==> src/rtl/fifo_share_ctrl_if.sv <==
// Bundle between the shared-buffer controller, its producers/consumer and the 10-entry buffer pins.
// slave = controller view, master = surrounding logic (producers, consumer, buffer).
interface fifo_share_ctrl_if #(
    parameter int NREQ  = 4,
    parameter int DW    = 8,
    parameter int DEPTH = 10
);
    localparam int IDW = (NREQ > 1) ? $clog2(NREQ) : 1;
    localparam int LW  = $clog2(DEPTH + 1);

    logic [NREQ-1:0]          req;
    logic [NREQ-1:0][DW-1:0]  req_data;
    logic [NREQ-1:0]          gnt;
    logic                     pop;
    logic                     pop_ack;
    logic [DW-1:0]            rdata;
    logic [IDW-1:0]           rsrc;
    logic                     rvalid;
    logic                     fifo_wr;
    logic [DW-1:0]            fifo_din;
    logic                     fifo_rd;
    logic [DW-1:0]            fifo_dout;
    logic                     fifo_full;
    logic                     fifo_empty;
    logic [LW-1:0]            level;
    logic                     sync_err;

    modport slave (
        input  req, req_data, pop, fifo_dout, fifo_full, fifo_empty,
        output gnt, pop_ack, rdata, rsrc, rvalid, fifo_wr, fifo_din, fifo_rd, level, sync_err
    );

    modport master (
        output req, req_data, pop, fifo_dout, fifo_full, fifo_empty,
        input  gnt, pop_ack, rdata, rsrc, rvalid, fifo_wr, fifo_din, fifo_rd, level, sync_err
    );
endinterface

==> src/rtl/fifo_share_ctrl.sv <==
// Round-robin write arbiter, read gate and source-tag shadow ring for the shared 10-entry buffer.
// Also tracks occupancy and flags any disagreement with the buffer's own full/empty pins.

module fifo_share_lane #(
    parameter int DW = 8
) (
    input  logic          i_gnt,
    input  logic [DW-1:0] i_data,
    output logic [DW-1:0] o_data
);
    assign o_data = i_gnt ? i_data : '0;
endmodule

module fifo_share_ctrl #(
    parameter int NREQ  = 4,
    parameter int DW    = 8,
    parameter int DEPTH = 10
) (
    input  logic             i_clk,
    input  logic             i_rst,
    fifo_share_ctrl_if.slave bus
);
    localparam int IDW = (NREQ > 1) ? $clog2(NREQ) : 1;
    localparam int PW  = (DEPTH > 1) ? $clog2(DEPTH) : 1;
    localparam int LW  = $clog2(DEPTH + 1);

    logic [IDW-1:0]          r_last;
    logic [PW-1:0]           r_wptr;
    logic [PW-1:0]           r_rptr;
    logic [LW-1:0]           r_level;
    logic [IDW-1:0]          r_rsrc;
    logic                    r_rvalid;
    logic                    r_sync_err;
    logic [IDW-1:0]          r_tag [DEPTH];

    logic                    w_rd;
    logic                    w_hazard;
    logic                    w_cand_vld;
    logic [IDW-1:0]          w_cand_idx;
    logic [IDW-1:0]          w_scan;
    logic                    w_wr;
    logic [NREQ-1:0]         w_gnt;
    logic [NREQ-1:0][DW-1:0] w_lane_data;
    logic [DW-1:0]           w_din;
    logic                    w_mis;

    assign w_rd = bus.pop & ~bus.fifo_empty;

    // The buffer mis-tracks a simultaneous read+write at these occupancies; let the read win.
    assign w_hazard = w_rd && ((r_level == LW'(1)) || (r_level == LW'(DEPTH - 1)));

    always_comb begin
        w_cand_vld = 1'b0;
        w_cand_idx = '0;
        w_scan     = '0;
        for (int k = 1; k <= NREQ; k++) begin
            w_scan = IDW'((int'(r_last) + k) % NREQ);
            if (!w_cand_vld && bus.req[w_scan]) begin
                w_cand_vld = 1'b1;
                w_cand_idx = w_scan;
            end
        end
    end

    assign w_wr  = w_cand_vld & ~bus.fifo_full & ~w_hazard;
    assign w_gnt = w_wr ? (NREQ'(1) << w_cand_idx) : '0;

    for (genvar g = 0; g < NREQ; g++) begin : g_lane
        fifo_share_lane #(.DW(DW)) u_lane (
            .i_gnt  (w_gnt[g]),
            .i_data (bus.req_data[g]),
            .o_data (w_lane_data[g])
        );
    end

    always_comb begin
        w_din = '0;
        for (int i = 0; i < NREQ; i++) w_din = w_din | w_lane_data[i];
    end

    assign w_mis = (bus.fifo_empty != (r_level == '0)) ||
                   (bus.fifo_full  != (r_level == LW'(DEPTH)));

    always_ff @(posedge i_clk or posedge i_rst) begin
        if (i_rst) begin
            r_last     <= IDW'(NREQ - 1);
            r_wptr     <= '0;
            r_rptr     <= '0;
            r_level    <= '0;
            r_rsrc     <= '0;
            r_rvalid   <= 1'b0;
            r_sync_err <= 1'b0;
        end else begin
            r_rvalid   <= w_rd;
            r_sync_err <= r_sync_err | w_mis;
            if (w_wr) begin
                r_last <= w_cand_idx;
                r_wptr <= (r_wptr == PW'(DEPTH - 1)) ? '0 : r_wptr + 1'b1;
            end
            if (w_rd) begin
                r_rsrc <= r_tag[r_rptr];
                r_rptr <= (r_rptr == PW'(DEPTH - 1)) ? '0 : r_rptr + 1'b1;
            end
            case ({w_wr, w_rd})
                2'b10:   r_level <= r_level + 1'b1;
                2'b01:   r_level <= r_level - 1'b1;
                default: r_level <= r_level;
            endcase
        end
    end

    // Tag storage needs no reset: entries are only read after being written.
    always_ff @(posedge i_clk) begin
        if (w_wr) r_tag[r_wptr] <= w_cand_idx;
    end

    assign bus.gnt      = w_gnt;
    assign bus.fifo_wr  = w_wr;
    assign bus.fifo_din = w_din;
    assign bus.fifo_rd  = w_rd;
    assign bus.pop_ack  = w_rd;
    assign bus.rdata    = bus.fifo_dout;
    assign bus.rsrc     = r_rsrc;
    assign bus.rvalid   = r_rvalid;
    assign bus.level    = r_level;
    assign bus.sync_err = r_sync_err;
endmodule

==> src/flat_wrapper.sv <==
// flat-port wrapper written by rule: the top's interface ports become plain ports
module fifo_share_ctrl_flat 
#(
    parameter int NREQ  = 4,
    parameter int DW    = 8,
    parameter int DEPTH = 10
)
  (i_clk, i_rst, bus_req, bus_req_data, bus_pop, bus_fifo_dout, bus_fifo_full, bus_fifo_empty, bus_gnt, bus_pop_ack, bus_rdata, bus_rsrc, bus_rvalid, bus_fifo_wr, bus_fifo_din, bus_fifo_rd, bus_level, bus_sync_err);
  fifo_share_ctrl_if #(.NREQ(NREQ), .DW(DW), .DEPTH(DEPTH)) bus_i ();
  input  logic i_clk;
  input  logic i_rst;
  input wire logic [$bits(bus_i.req)-1:0] bus_req;
  input wire logic [$bits(bus_i.req_data)-1:0] bus_req_data;
  input wire logic [$bits(bus_i.pop)-1:0] bus_pop;
  input wire logic [$bits(bus_i.fifo_dout)-1:0] bus_fifo_dout;
  input wire logic [$bits(bus_i.fifo_full)-1:0] bus_fifo_full;
  input wire logic [$bits(bus_i.fifo_empty)-1:0] bus_fifo_empty;
  output wire logic [$bits(bus_i.gnt)-1:0] bus_gnt;
  output wire logic [$bits(bus_i.pop_ack)-1:0] bus_pop_ack;
  output wire logic [$bits(bus_i.rdata)-1:0] bus_rdata;
  output wire logic [$bits(bus_i.rsrc)-1:0] bus_rsrc;
  output wire logic [$bits(bus_i.rvalid)-1:0] bus_rvalid;
  output wire logic [$bits(bus_i.fifo_wr)-1:0] bus_fifo_wr;
  output wire logic [$bits(bus_i.fifo_din)-1:0] bus_fifo_din;
  output wire logic [$bits(bus_i.fifo_rd)-1:0] bus_fifo_rd;
  output wire logic [$bits(bus_i.level)-1:0] bus_level;
  output wire logic [$bits(bus_i.sync_err)-1:0] bus_sync_err;
  assign bus_i.req = bus_req;
  assign bus_i.req_data = bus_req_data;
  assign bus_i.pop = bus_pop;
  assign bus_i.fifo_dout = bus_fifo_dout;
  assign bus_i.fifo_full = bus_fifo_full;
  assign bus_i.fifo_empty = bus_fifo_empty;
  assign bus_gnt = bus_i.gnt;
  assign bus_pop_ack = bus_i.pop_ack;
  assign bus_rdata = bus_i.rdata;
  assign bus_rsrc = bus_i.rsrc;
  assign bus_rvalid = bus_i.rvalid;
  assign bus_fifo_wr = bus_i.fifo_wr;
  assign bus_fifo_din = bus_i.fifo_din;
  assign bus_fifo_rd = bus_i.fifo_rd;
  assign bus_level = bus_i.level;
  assign bus_sync_err = bus_i.sync_err;
  fifo_share_ctrl #(.NREQ(NREQ), .DW(DW), .DEPTH(DEPTH)) u_core (.i_clk(i_clk), .i_rst(i_rst), .bus(bus_i));
endmodule
==> config.mk <==
export PLATFORM = ihp-sg13g2
export DESIGN_NAME = fifo_share_ctrl_flat
export DESIGN_NICKNAME = d
export VERILOG_FILES = /design/src/rtl/fifo_share_ctrl_if.sv /design/src/rtl/fifo_share_ctrl.sv /design/src/flat_wrapper.sv
export SDC_FILE = /design/constraint.sdc
export NUM_CORES = 1
export LEC_CHECK = 0
export CORE_AREA = 18 18 136 139
export CTS_CLUSTER_SIZE = 6
export DETAILED_ROUTE_END_ITERATION = 10
export DIE_AREA = 0 0 154 157
export DONT_BUFFER_PORTS = 1
export PLACE_DENSITY = 0.5
export SLEW_MARGIN = 10
export SYNTH_ARGS = -nofsm -noshare
export SYNTH_HDL_FRONTEND = slang
export SYNTH_SLANG_ARGS = --single-unit
==> constraint.sdc <==
create_clock -name i_clk -period 1.6 [get_ports i_clk]
set_input_delay 0.32 -clock i_clk [delete_from_list [all_inputs] [get_ports i_clk]]
set_output_delay 0.32 -clock i_clk [all_outputs]
set_load 0.01 [all_outputs]
* Word level (Yosys, flattened, before mapping)
Memory sizes are Yosys's and may differ from the RTL's. A register that Yosys moved wholly into a read port is not among the register bits.
Cells that the tools add are included.
** Word-level totals
- Register bits after elaboration :: 16
- Memory bits (writable) :: 20
- Input bits :: 49
- Output and inout port bits :: 31
- Word-level logic and storage cells :: 76
- Memories kept :: 1
** Cells by class
- Add/sub/neg operators :: 8
- Order comparisons :: 4
- Equal/unequal tests :: 9
- Shift operators :: 1
- Muxes and demuxes :: 26
- Bitwise operators :: 10
- Reduce and logical (&&, ||, !) cells :: 11
** Memory list
- u_core.r_tag :: depth 10, bits a word 2, rd ports 1, clocked after Yosys merged registers in 1, wr ports 1, RTL line fifo_share_ctrl.sv:34 : logic [IDW-1:0] r_tag [DEPTH];
** Operators by type and width (count)
- $mux W8 :: 4
- $or A8 B8 Y8 :: 3
- $eq A4 B4 Y1 const B :: 4
- $add A4 B1 Y4 const B :: 3
- $lt A2 B3 Y1 const B :: 4
- $mux W4 :: 3
- $mux W1 :: 10
- $bmux W1 S2 :: 4
- $mux W2 :: 4
- $pmux W4 S2 :: 1
- $add A2 B1 Y2 const B :: 2
- $add A2 B2 Y2 const B :: 2
- $eq A4 B1 Y1 const B :: 1
- $logic_and A1 B1 Y1 :: 4
- $logic_not A4 Y1 :: 1
- $shl A1 B2 Y4 const A :: 1
- $sub A4 B1 Y4 const B :: 1
- $and A1 B1 Y1 :: 3
- $logic_not A1 Y1 :: 3
- $not A1 Y1 :: 3
- $eq A2 B1 Y1 const B :: 1
- $eq A2 B2 Y1 const B :: 1
- $logic_or A1 B1 Y1 :: 2
- $ne A1 B1 Y1 :: 2
- 2 further kinds :: 2

* Longest topological paths before layout
Gate-level depths: netlist of run 1.
- Depth after elaboration :: 20
- Mapped depth :: 10
- Gate-level depth less buffers :: 8

* By module
A second synthesis of run 1 with hierarchy kept.
** Second synthesis, totals
- Cell total of the unflattened synthesis :: 234
- Area total of the unflattened synthesis :: 4022.4 µm²
** By module, submodules not included
- fifo_share_ctrl :: times used 1, cells each 202, area an instance 3732.1 µm², sequential area each 1861.6 µm²
- fifo_share_lane :: times used 4, cells each 8, area an instance 72.6 µm², sequential area each 0.0 µm²

* Least setup slack after synthesis of run 1
OpenSTA, ideal clock, no wires.
- Path type :: input to output
- From :: in bus_req[1]
- To :: out bus_fifo_din[2]
- Arrival time :: 1047 ps
- Data required time :: 1280 ps
- Slack :: 233 ps
- Stages :: 6
- Buffers on the path :: 1
- Cells stage by stage :: nor2_1 > nand2b_2 > and3_1 > buf_2 > a21oi_1 > a221oi_1
** On the way
- Cells in the longest elaborated chain, start to end :: 19
- Elaborated cells on any way between the ends :: 33
- Those cells by class :: shift (1); mux (21); bitwise (5); reduce/logical (6)
** Ends and longest elaborated chain
- start: declaration :: RTL line flat_wrapper.sv:12 : input wire logic [$bits(bus_i.req)-1:0] bus_req;
- $bmux W1 S2 :: RTL line fifo_share_ctrl.sv:58 : if (!w_cand_vld && bus.req[w_scan]) begin
- $mux W1 (implied by the code) :: RTL line fifo_share_ctrl.sv:58
- $mux W1 :: RTL line fifo_share_ctrl.sv:58
- $logic_not A1 Y1 :: RTL line fifo_share_ctrl.sv:58
- $logic_and A1 B1 Y1 :: RTL line fifo_share_ctrl.sv:58
- $mux W1 :: RTL line fifo_share_ctrl.sv:58
- $logic_not A1 Y1 :: RTL line fifo_share_ctrl.sv:58
- $logic_and A1 B1 Y1 :: RTL line fifo_share_ctrl.sv:58
- $mux W1 :: RTL line fifo_share_ctrl.sv:58
- $logic_not A1 Y1 :: RTL line fifo_share_ctrl.sv:58
- $logic_and A1 B1 Y1 :: RTL line fifo_share_ctrl.sv:58
- $mux W1 :: RTL line fifo_share_ctrl.sv:58
- $and A1 B1 Y1 (2 in a row) :: RTL line fifo_share_ctrl.sv:65 : assign w_wr = w_cand_vld & ~bus.fifo_full & ~w_hazard;
- $mux W4 (*) :: RTL line fifo_share_ctrl.sv:66 : assign w_gnt = w_wr ? (NREQ'(1) << w_cand_idx) : '0;
- $mux W8 :: RTL line fifo_share_ctrl.sv:11 : assign o_data = i_gnt ? i_data : '0;
- $or A8 B8 Y8 (2 in a row) :: RTL line fifo_share_ctrl.sv:78 : for (int i = 0; i < NREQ; i++) w_din = w_din | w_lane_data[i];
- $or A8 B8 Y8 (*) :: RTL line fifo_share_ctrl.sv:78
- end: declaration :: RTL line flat_wrapper.sv:24 : output wire logic [$bits(bus_i.fifo_din)-1:0] bus_fifo_din;
Mark *: on every way between the ends. The rest lies on a longest branch, timed or not. The select of a mux whose other input is x is not followed.

* Worst setup path in the final report of run 1
- From :: reg u_core.r_last[0]
- To :: out bus_fifo_din[6]
** On the way
- Cells in the longest elaborated chain, start to end :: 20
- Elaborated cells on any way between the ends :: 37
- Those cells by class :: add/sub (4); shift (1); mux (21); bitwise (5); reduce/logical (6)
** Ends and longest elaborated chain
- start: declaration :: RTL line fifo_share_ctrl.sv:27 : logic [IDW-1:0] r_last;
- start signal: assignment :: RTL line fifo_share_ctrl.sv:86 : r_last <= IDW'(NREQ - 1);
- start signal: assignment :: RTL line fifo_share_ctrl.sv:97 : r_last <= w_cand_idx;
- $add A2 B1 Y2 :: RTL line fifo_share_ctrl.sv:57 : w_scan = IDW'((int'(r_last) + k) % NREQ);
- $bmux W1 S2 :: RTL line fifo_share_ctrl.sv:58
- $mux W1 (implied by the code) :: RTL line fifo_share_ctrl.sv:58
- $mux W1 :: RTL line fifo_share_ctrl.sv:58
- $logic_not A1 Y1 :: RTL line fifo_share_ctrl.sv:58
- $logic_and A1 B1 Y1 :: RTL line fifo_share_ctrl.sv:58
- $mux W1 :: RTL line fifo_share_ctrl.sv:58
- $logic_not A1 Y1 :: RTL line fifo_share_ctrl.sv:58
- [... 2 more ...]
- $logic_not A1 Y1 :: RTL line fifo_share_ctrl.sv:58
- $logic_and A1 B1 Y1 :: RTL line fifo_share_ctrl.sv:58
- $mux W1 :: RTL line fifo_share_ctrl.sv:58
- $and A1 B1 Y1 (2 in a row) :: RTL line fifo_share_ctrl.sv:65
- $mux W4 (*) :: RTL line fifo_share_ctrl.sv:66
- $mux W8 :: RTL line fifo_share_ctrl.sv:11
- $or A8 B8 Y8 (2 in a row) :: RTL line fifo_share_ctrl.sv:78
- $or A8 B8 Y8 (*) :: RTL line fifo_share_ctrl.sv:78
Marks and branches as above.

==> flow_summary.ini, run 1 <==
[die]
die_x_um = 154
start_util_pct = 29.69
io_pins = 80
fp-row-count = 31
die_area_um2 = 24180
core_um2 = 13780
taps = 0
dieHeight_um = 157

[setup_path]
end_kind = primary output
r2r_slack_ps = 360
critPathKind = reg2out
critPathLaunch = u_core.r_last[0]
critPathMaxStageDelay_ps = 220
crit_cells = 7
worstSetupEndpoint = bus_fifo_din[6]
r2r-start = u_core.r_last[0]
timing.rr.end = u_core.r_tag[9][0]
critPathMaxFanout = 5
slowest_stage = and3_2
critPathArrivalTime_ps = 1280
required_ps = 1280
critPathBufInv = 2
crit_chain = and2_1, o21ai_1, and3_2, buf_8, a21oi_2, a221oi_1, buf_2
cp_top_family = compound AO/OA/AOI/OAI gates
crit_path_start_kind = flip-flop
r2r_cells = 7

[logic_synthesis]
ys.flop_type = dfrbpq_1
ys_types = 32
synth_cells = 243
yosys_warnings = 1
syn_avg_cell_area_um2 = 16.84
ys_ff_latch = 38
synthesis.area_um2 = 4091
synth-seq-area-share_pct = 45.50

[global_routing]
gr-usage-all-layers_pct = 4.718
grt_pass1_wl_um = 12560
grt_pass1_vias = 1865
antenna_found_initial = 0
grt_overflow = 0
grt_max_degree = 9

[job]
maxCapViolCount = 0

[power]
power.density_nw_per_um2 = 825.1
power_mw = 3.719
total_leakage_power_nw = 597.8
ir_drop_uv = 5231

[route]
dr.pass1.iters = 4
wl_per_cell_um = 28.17
drtIter0Drc = 87
drt-vias-per-instance = 6.251
postRouteWirelength_um = 7973
drcViolationCount = 0
ant_nets = 0
num_vias = 1769

[placed_design]
dp_cells = 266
gp_congestion = 0.5841
io_buffers = 0
place_ws_ps = 74.57
hpwl_um = 6411

[min_path]
worstHoldStart = bus_fifo_empty
min_path_type = in2reg

[outcome]
status = complete, but fails checks
violations = negative setup slack

[cts]
cts_root_buf = buf_4
cts_buffer_depth = 2
cts_tree = built
htree_levels = 3
clock_latency_ps = 230
numCtsBuffers = 9
clock-sinks = 38
clk_pin_slew_worst_paths_ps = 40

[finish]
area_delta_synth_final_pct = 10.16
layout-drive-gt1-share_pct = 13.78
antenna_cells = 0
fin_cells = 283
nets = 332

[timing]
grt_setup_unrepaired = yes
max_clock_freq_mhz = 623.1
finClkSkew_ps = 3.054
relSlewSlack_pct = 90.44
finalHoldViolCount = 0
min_period_ps = 1605
fin_crit_sh_pct = 100.3
holdWs_ps = 235.4
finalSetupViolations = 1
setup_slack_ps = -4.999
slew_viol_final = 0
drv_fanout = 0
tightest_slew_ps = 239.8
worst reg2reg max path: stages (launching register included):
cell and delay, ps:
dfrbpq_2 200, and2_1 80, o21ai_1 140, nand3_1 130
buf_2 140, buf_1 120, buf_1 170, mux2_1 150
layer usage:
layer   global-route usage, %  wire length, um  vias to the layer above
Metal1                      -                -                      942
Metal2                  11.39             4166                      806
Metal3                  7.886             3738                       21
Metal4                0.03887               68                        0
Metal5                      0                0                        -
state kept, by name, indices dropped and copies added, names as in the netlist:
signal,count
u_core.bus.rvalid,1
u_core.bus.sync_err,1
u_core.r_last,2
u_core.bus.level,4
u_core.r_wptr,4
u_core.r_tag,20
u_core.bus.rsrc,2
u_core.r_rptr,4
repair_timing:
action,4_1_cts,5_1_grt
hold buffers,0,0
gates resized for setup,6,9
setup endpoints to repair,7,13
pin swaps,8,8
setup buffers,3,3
cell usage in the layout (no fill, tap or decap), types with 4 or more instances in the layout:
cell	Yosys	layout
a21oi_1	17	12
a21oi_2	1	6
a221oi_1	8	8
a22oi_1	11	11
and2_1	17	16
buf_1	20	24
buf_2	5	10
buf_4	0	9
dfrbpq_1	38	35
inv_1	5	7
mux2_1	22	22
mux4_1	4	4
nand2_1	17	16
nand3_1	14	14
nor2_1	12	12
nor2b_1	8	8
nor3_1	4	4
o21ai_1	11	11
tiehi	1	20
xnor2_1	7	7
cell type report:
cell class,count,area [um2]
Clock buffer,9,130.6
Clock inverter,2,10.89
Fill cell,915,9273
Inverter,8,56.25
Multi-Input combinational cell,170,1985
Sequential cell,38,1867
Tie cell,20,145.2
Timing Repair Buffer,36,312.1
how the worst min path moves through the flow:
stage	to	slack [ps]	depth (start not counted)
after floorplan	u_core.r_last[0]	280	2
after global placement	u_core.r_tag[3][0]	310	1
after detailed placement	u_core.r_rptr[2]	310	1
after CTS	u_core.bus.sync_err	220	2
after global routing	u_core.bus.sync_err	240	2
final	u_core.bus.sync_err	240	2
metrics by stage:
stage | setup TNS, ps | utilization, % | area (um2)
after floorplan | 0 | - | 4229
after global placement | 0 | 30.94 | 4264
after detailed placement | 0 | 30.94 | 4264
after CTS | -5.968 | 32.26 | 4445
after global routing | -762.8 | 32.71 | 4507
final | -4.999 | 32.71 | 4507
kinds of logic (layout without fill, tap and decap cells):
family,Yosys count,count (layout),synth area share [%]
AND/OR/NAND/NOR,85,85,18.14
AO/OA/AOI/OAI,51,51,13.25
flip-flops,38,38,45.50
buffers and inverters,34,55,6.608
multiplexers,26,26,13.48
XOR/XNOR,8,8,2.838
other,1,20,0.1774
power breakdown:
part | total [mW] | internal, mW | switching [mW]
registers | 2.14 | 1.89 | 0.254
clock network | 0.424 | 0.210 | 0.214
logic | 1.16 | 0.624 | 0.531
total | 3.72 | 2.72 | 0.999
synthesized netlist by cell type, types with 3 or more instances:
cell type	count	share of area, %
a21o_1	3	0.93
a21oi_1	17	3.8
a221oi_1	8	2.8
a22oi_1	11	2.9
and2_1	17	3.8
buf_1	20	3.5
buf_2	5	1.1
dfrbpq_1	38	46
inv_1	5	0.67
mux2_1	22	9.8
mux4_1	4	3.7
nand2_1	17	3.0
nand3_1	14	3.1
nor2_1	12	2.1
nor2b_1	8	1.8
nor3_1	4	0.89
o21ai_1	11	2.4
xnor2_1	7	2.5
Note: power is estimated with default switching activity, not from simulation.
==> inputs of run 2 (changes only) <==
- ABC_AREA: default -> 1
- CORE_AREA: 18 18 136 139 -> 18 18 145 148
- DIE_AREA: 0 0 154 157 -> 0 0 163 166
- PLACE_DENSITY: 0.5 -> 0.49
==> run 2 against run 1 <==
The flow still finishes with violations (negative setup slack). Power grew 43%. Sequential cell count is the same. Final cell count grew 55%. Register-to-register slack lost 260 ps. Maximum frequency shrank 12%. Clock skew grew 2.3 ps. Via count grew 31%.
==> flow_summary.ini, run 2 <==
[die]
fp-row-count = 34
start_util_pct = 28.95
taps = 0
die_area_um2 = 27060
io_pins = 80
dieHeight_um = 166
die_x_um = 163
core_um2 = 16290

[finish]
multiInputGateArea_um2 = 2462
regMostFlops = u_core.r_tag
antenna_cells = 0
layout-drive-gt1-share_pct = 26.26
layout_common_cells = 58 x inv_1, 47 x nor2_1, 39 x buf_1
seqCellArea_um2 = 1863
nets = 487
largest_reg_flops = 20
area_delta_synth_final_pct = 20.08
fill_cells = 1109
final_common_cell = inv_1

[power]
ir_drop_uv = 9653
total_leakage_power_nw = 684.8
p_clk_share_pct = 8.0
power.density_nw_per_um2 = 939.3
p_sw_mw = 2.058
p_sw_share_pct = 38.69
power_frac_seq_pct = 40.2
p_comb_share_pct = 51.8
p_int_mw = 3.260

[cts]
cts_buffer_depth = 2
clk_pin_slew_worst_paths_ps = 40
htree_levels = 3
clock_latency_ps = 230
clock-sinks = 38
cts_tree = built
cts_root_buf = buf_4
numCtsBuffers = 9

[outcome]
status = complete, but fails checks
violations = negative setup slack

[setup_path]
r2r_slack_ps = 100
cp_top_family = simple AND/OR/NAND/NOR gates
critPathBufInv = 6
critPathKind = reg2out
end_kind = primary output
crit_path_start_kind = flip-flop
critPathArrivalTime_ps = 1500
critPathMaxStageDelay_ps = 210
crit_path_frequent_cell = nand2_2
crit_chain = buf_8, nand2_2, nand2_2, nand2_2, inv_2, nand2_2, nand3_1, buf_8, inv_8, nand3_1, buf_4, buf_8, nor3_2, nor2_2, nand2_2
critPathMaxFanout = 7
slowest_stage = dfrbpq_2
required_ps = 1280

[global_routing]
grt_pass1_wl_um = 14380
antenna_found_initial = 0
gr-usage-all-layers_pct = 4.599
grt_overflow = 0
grt_pass1_vias = 2367
grt_max_degree = 9

[timing]
relSlewSlack_pct = 90.95
tightest_slew_ps = 227.0
holdWs_ps = 248.4
max_clock_freq_mhz = 550.5
setup_slack_ps = -216.5
drv_fanout = 0
min_period_ps = 1817
finClkSkew_ps = 5.325
fin_crit_sh_pct = 113.5
finalSetupViolations = 12
finalHoldViolCount = 0
grt_setup_unrepaired = yes
tns_ps = -1964
slew_viol_final = 0

[min_path]
min_path_type = in2reg

[placed_design]
io_buffers = 0
gp_congestion = 0.5252
hpwl_um = 7286

[logic_synthesis]
synth_most_common_cell = nor2_1
synthTopCellsByArea = dfrbpq_1 39%, nor2_1 9.4%, nand2_1 7.2%
synth-seq-area-share_pct = 39.48
synth.top_cells.by_count = 61 x nor2_1, 58 x inv_1, 47 x nand2_1, 38 x dfrbpq_1, 26 x a21oi_1
ys_types = 26
yosysTopAreaCellShare_pct = 39.48
synth_cells = 370
ys_ff_latch = 38
synthesis.area_um2 = 4716
yosys_warnings = 1
ys.flop_type = dfrbpq_1
syn_avg_cell_area_um2 = 12.74
synth_top_area_cell = dfrbpq_1

[route]
drt-vias-per-instance = 5.311
dr.pass1.iters = 4
drcViolationCount = 0
drtIter0Drc = 56
num_vias = 2326
wl_per_cell_um = 21.32
ant_nets = 0
postRouteWirelength_um = 9338

[job]
maxCapViolCount = 0
-- run 2: power groups by stage --
stage / logic, mW / clock network [mW] / registers (mW)
2_1_floorplan: 1.67 / 0 / 2.09
3_3_place_gp: 2.26 / 0 / 2.15
3_5_place_dp: 2.27 / 0 / 2.15
4_1_cts: 2.55 / 0.443 / 2.14
5_1_grt: 3.09 / 0.481 / 2.19
6_report: 2.75 / 0.426 / 2.14
-- run 2: repair_timing --
item,4_1_cts,5_1_grt
pin swaps,18,16
resized for setup,31,40
setup buffers,20,4
hold buffers,0,0
setup endpoints to repair,14,36
gates cloned,0,0
-- run 2: stage by stage --
step	total power, mW	instances	util [%]	worst slack [ps]	area (um2)
floorplan	3.764	389	-	51.13	4854
global placement	4.406	412	30.83	-73.36	5020
detailed placement	4.426	412	30.83	-96.84	5020
CTS	5.132	443	33.63	-236.3	5478
global route	5.755	438	34.77	-386.4	5663
finish	5.319	438	34.77	-216.5	5663
-- run 2: cell type report --
| cell class | count | share of cell area [%] |
|---|---|---|
| inverter | 63 | 6.729 |
| multi-input combinational | 246 | 43.48 |
| tie | 20 | 2.563 |
| clock buffer | 9 | 2.307 |
| clock inverter | 2 | 0.1922 |
| timing repair buffer | 60 | 11.82 |
| sequential | 38 | 32.91 |
-- run 2: worst reg2reg max path, delay by kind of cell, from the launching register on --
| kind | cells | stage delay, ps |
|---|---|---|
| xor gates and xnor gates | 1 | 90 |
| AOI/OAI and AO/OA | 1 | 100 |
| buffers and inverters | 7 | 540 |
| and+or+nand+nor | 7 | 440 |
| DFF | 1 | 210 |
-- run 2: cell families after synthesis --
kind of cell | count (synthesis) | synth area share [%]
other | 1 | 0.1539
multiplexers | 1 | 0.3848
flip-flops | 38 | 39.48
XOR/XNOR | 9 | 2.770
AND/OR/NAND/NOR | 186 | 34.05
buffers and inverters | 85 | 13.31
AO/OA/AOI/OAI | 50 | 9.846
-- run 2: final timing paths --
| check | startpoint | endpoint | cells after the start |
|---|---|---|---|
| hold reg to reg | u_core.r_tag[4][0] | u_core.r_tag[4][0] | 2 |
| max in group asynchronous | i_rst | u_core.r_last[1] | 2 |
| setup reg to reg | u_core.r_last[0] | u_core.bus.level[3] | 16 |
| hold / removal | bus_fifo_full | u_core.bus.sync_err | 2 |
| setup / recovery | u_core.r_last[0] | bus_fifo_din[3] | 15 |
| min in group asynchronous | i_rst | u_core.bus.sync_err | 1 |
-- run 2: routing by layer --
metal,GRT usage (%),vias up,part of all wire [%],routed length [um]
Metal1,-,1298,-,-
Metal2,11.59,1010,57,5280
Metal5,0,-,0,0
Metal3,7.228,18,42,3967
Metal4,0,0,0.96,90
==> inputs of run 3 (changes only) <==
- CAP_MARGIN: default -> 10
- PLACE_DENSITY: 0.49 -> 0.51
- clock period: 1.6 -> 1.65 ns (I/O delays scaled with it)
==> run 3 against run 2 <==
The run still ends with negative setup slack unresolved. Final cell count fell by 2.1%. Worst setup slack improved by 39 ps. Via count decreased by 0.73%. Largest cell class unchanged.
==> flow_summary.ini, run 3 (synthesis gave the netlist of run 2 again) <==
[outcome]
status = complete, but fails checks
violations = negative setup slack

[cts]
clock_latency_ps = 230
cts_root_buf = buf_4
cts-hold-fix-buffers = 0
cts_buffer_depth = 2
clock-sinks = 38
clk_pin_slew_worst_paths_ps = 40
numCtsBuffers = 9
cts_tree = built
htree_levels = 3

[power]
power.density_nw_per_um2 = 918.7
total_leakage_power_nw = 688.3
ir_drop_uv = 8516

[global_routing]
grt_max_degree = 9
gr-usage-all-layers_pct = 4.784
grt_pass1_vias = 2417
antenna_found_initial = 0
grt_pass1_wl_um = 14900
grt_overflow = 0

[finish]
nets = 478
layout-drive-gt1-share_pct = 28.21
antenna_cells = 0
multiInputGateArea_um2 = 2493
seqCellArea_um2 = 1865
utilization_pct = 34.32
layout_common_cells = 59 x inv_1, 40 x nor2_1, 36 x dfrbpq_1
fill_cells = 1111
final_cell_area_um2 = 5590
largest_reg_flops = 20
area_delta_synth_final_pct = 18.55
final_common_cell = inv_1
regMostFlops = u_core.r_tag

[die]
io_pins = 80
start_util_pct = 28.95
die_area_um2 = 27060
taps = 0
dieHeight_um = 166
fp-row-count = 34
core_um2 = 16290
die_x_um = 163

[timing]
tightest_slew_ps = 216.1
fin_crit_sh_pct = 110.8
finalSetupViolations = 12
min_period_ps = 1827
grt_setup_unrepaired = yes
max_clock_freq_mhz = 547.2
setup_slack_ps = -177.5
finClkSkew_ps = 5.306
drv_fanout = 0
relSlewSlack_pct = 91.38
slew_viol_final = 0
finalHoldViolCount = 0
tns_ps = -1574

[job]
maxCapViolCount = 0

[route]
postRouteWirelength_um = 9392
dr_wl_metal4_um = 65
drcViolationCount = 0
routedLengthmetal2_um = 5321
drt-vias-per-instance = 5.382
dr.pass1.iters = 4
num_vias = 2309
ant_nets = 0
drtIter0Drc = 64
routed-wl-metal3_um = 4005
wl_per_cell_um = 21.89
top_layer = Metal4

[setup_path]
critPathArrivalTime_ps = 1500
end_kind = primary output
critPathKind = reg2out
crit_path_start_kind = flip-flop
required_ps = 1320
critPathMaxFanout = 8

[placed_design]
gp_congestion = 0.5255
dpl_cell_area_um2 = 4939
hpwl_um = 7477
place_ws_ps = -50.30
io_buffers = 0

[min_path]
min_path_type = in2reg
[run 3: cell count changes in the layout (fill, tap and decap cells not counted), moves of 3 or more]
| cell | change |
|---|---|
| nor2_1 | -7 |
| buf_1 | -6 |
| nor2b_1 | -4 |
| buf_2 | -3 |
| nor2b_2 | +4 |
| nor2_2 | +7 |
[run 3: cell type report]
type,instances,share of cell area [%]
Clock buffer,9,2.337
Clock inverter,2,0.1947
Inverter,63,6.589
Multi-Input combinational cell,246,44.60
Sequential cell,38,33.37
Tie cell,20,2.597
Timing Repair Buffer,51,10.32
[run 3: final timing paths]
| path | start | endpoint | slack [ps] | cells past startpoint |
|---|---|---|---|---|
| max in group asynchronous | i_rst | u_core.r_wptr[3] | 1020 | 2 |
| hold / removal | bus_fifo_empty | u_core.bus.sync_err | 250 | 2 |
| hold reg to reg | u_core.r_tag[0][1] | u_core.r_tag[0][1] | 310 | 2 |
| setup reg to reg | u_core.r_last[0] | u_core.r_tag[2][1] | 120 | 15 |
| setup / recovery | u_core.r_last[0] | bus_fifo_din[0] | -180 | 13 |
| min in group asynchronous | i_rst | u_core.bus.rsrc[0] | 340 | 1 |
[run 3: power by group]
group / internal [mW] / total (mW) / switching [mW]
registers: 1.85 / 2.08 / 0.235
clock network: 0.203 / 0.416 / 0.212
logic: 1.09 / 2.64 / 1.55
[run 3: worst max-delay path, stage by stage, from the launching register on]
cell and delay, ps:
dfrbpq_2 220, buf_8 90, nand2_2 40, nand2_2 70
nor2_2 90, nand2_2 70, nand2_1 40, nand3_1 160
nand3_1 100, buf_4 130, buf_8 90, nor3_2 30
nor2_1 70, nand2_2 80
[run 3: stage by stage]
| stage | hold WS, ps | power, mW | instances |
|---|---|---|---|
| 2_1_floorplan | 279.6 | 3.650 | 389 |
| 3_3_place_gp | 293.5 | 4.207 | 405 |
| 3_5_place_dp | 296.1 | 4.237 | 405 |
| 4_1_cts | 244.7 | 5.045 | 424 |
| 5_1_grt | 214.8 | 5.544 | 429 |
| 6_report | 250.2 | 5.136 | 429 |
[run 3: what timing repair did]
action | in CTS | in global routing
setup buffers | 8 | 5
resized for setup | 45 | 32
setup endpoints to repair | 12 | 26
pin swaps | 18 | 16
[run 3: routing by layer]
| metal | GRT usage (%) | vias to the layer above |
|---|---|---|
| Metal5 | 0 | - |
| Metal4 | 0 | 0 |
| Metal3 | 7.579 | 21 |
| Metal2 | 11.99 | 1002 |
| Metal1 | - | 1286 |
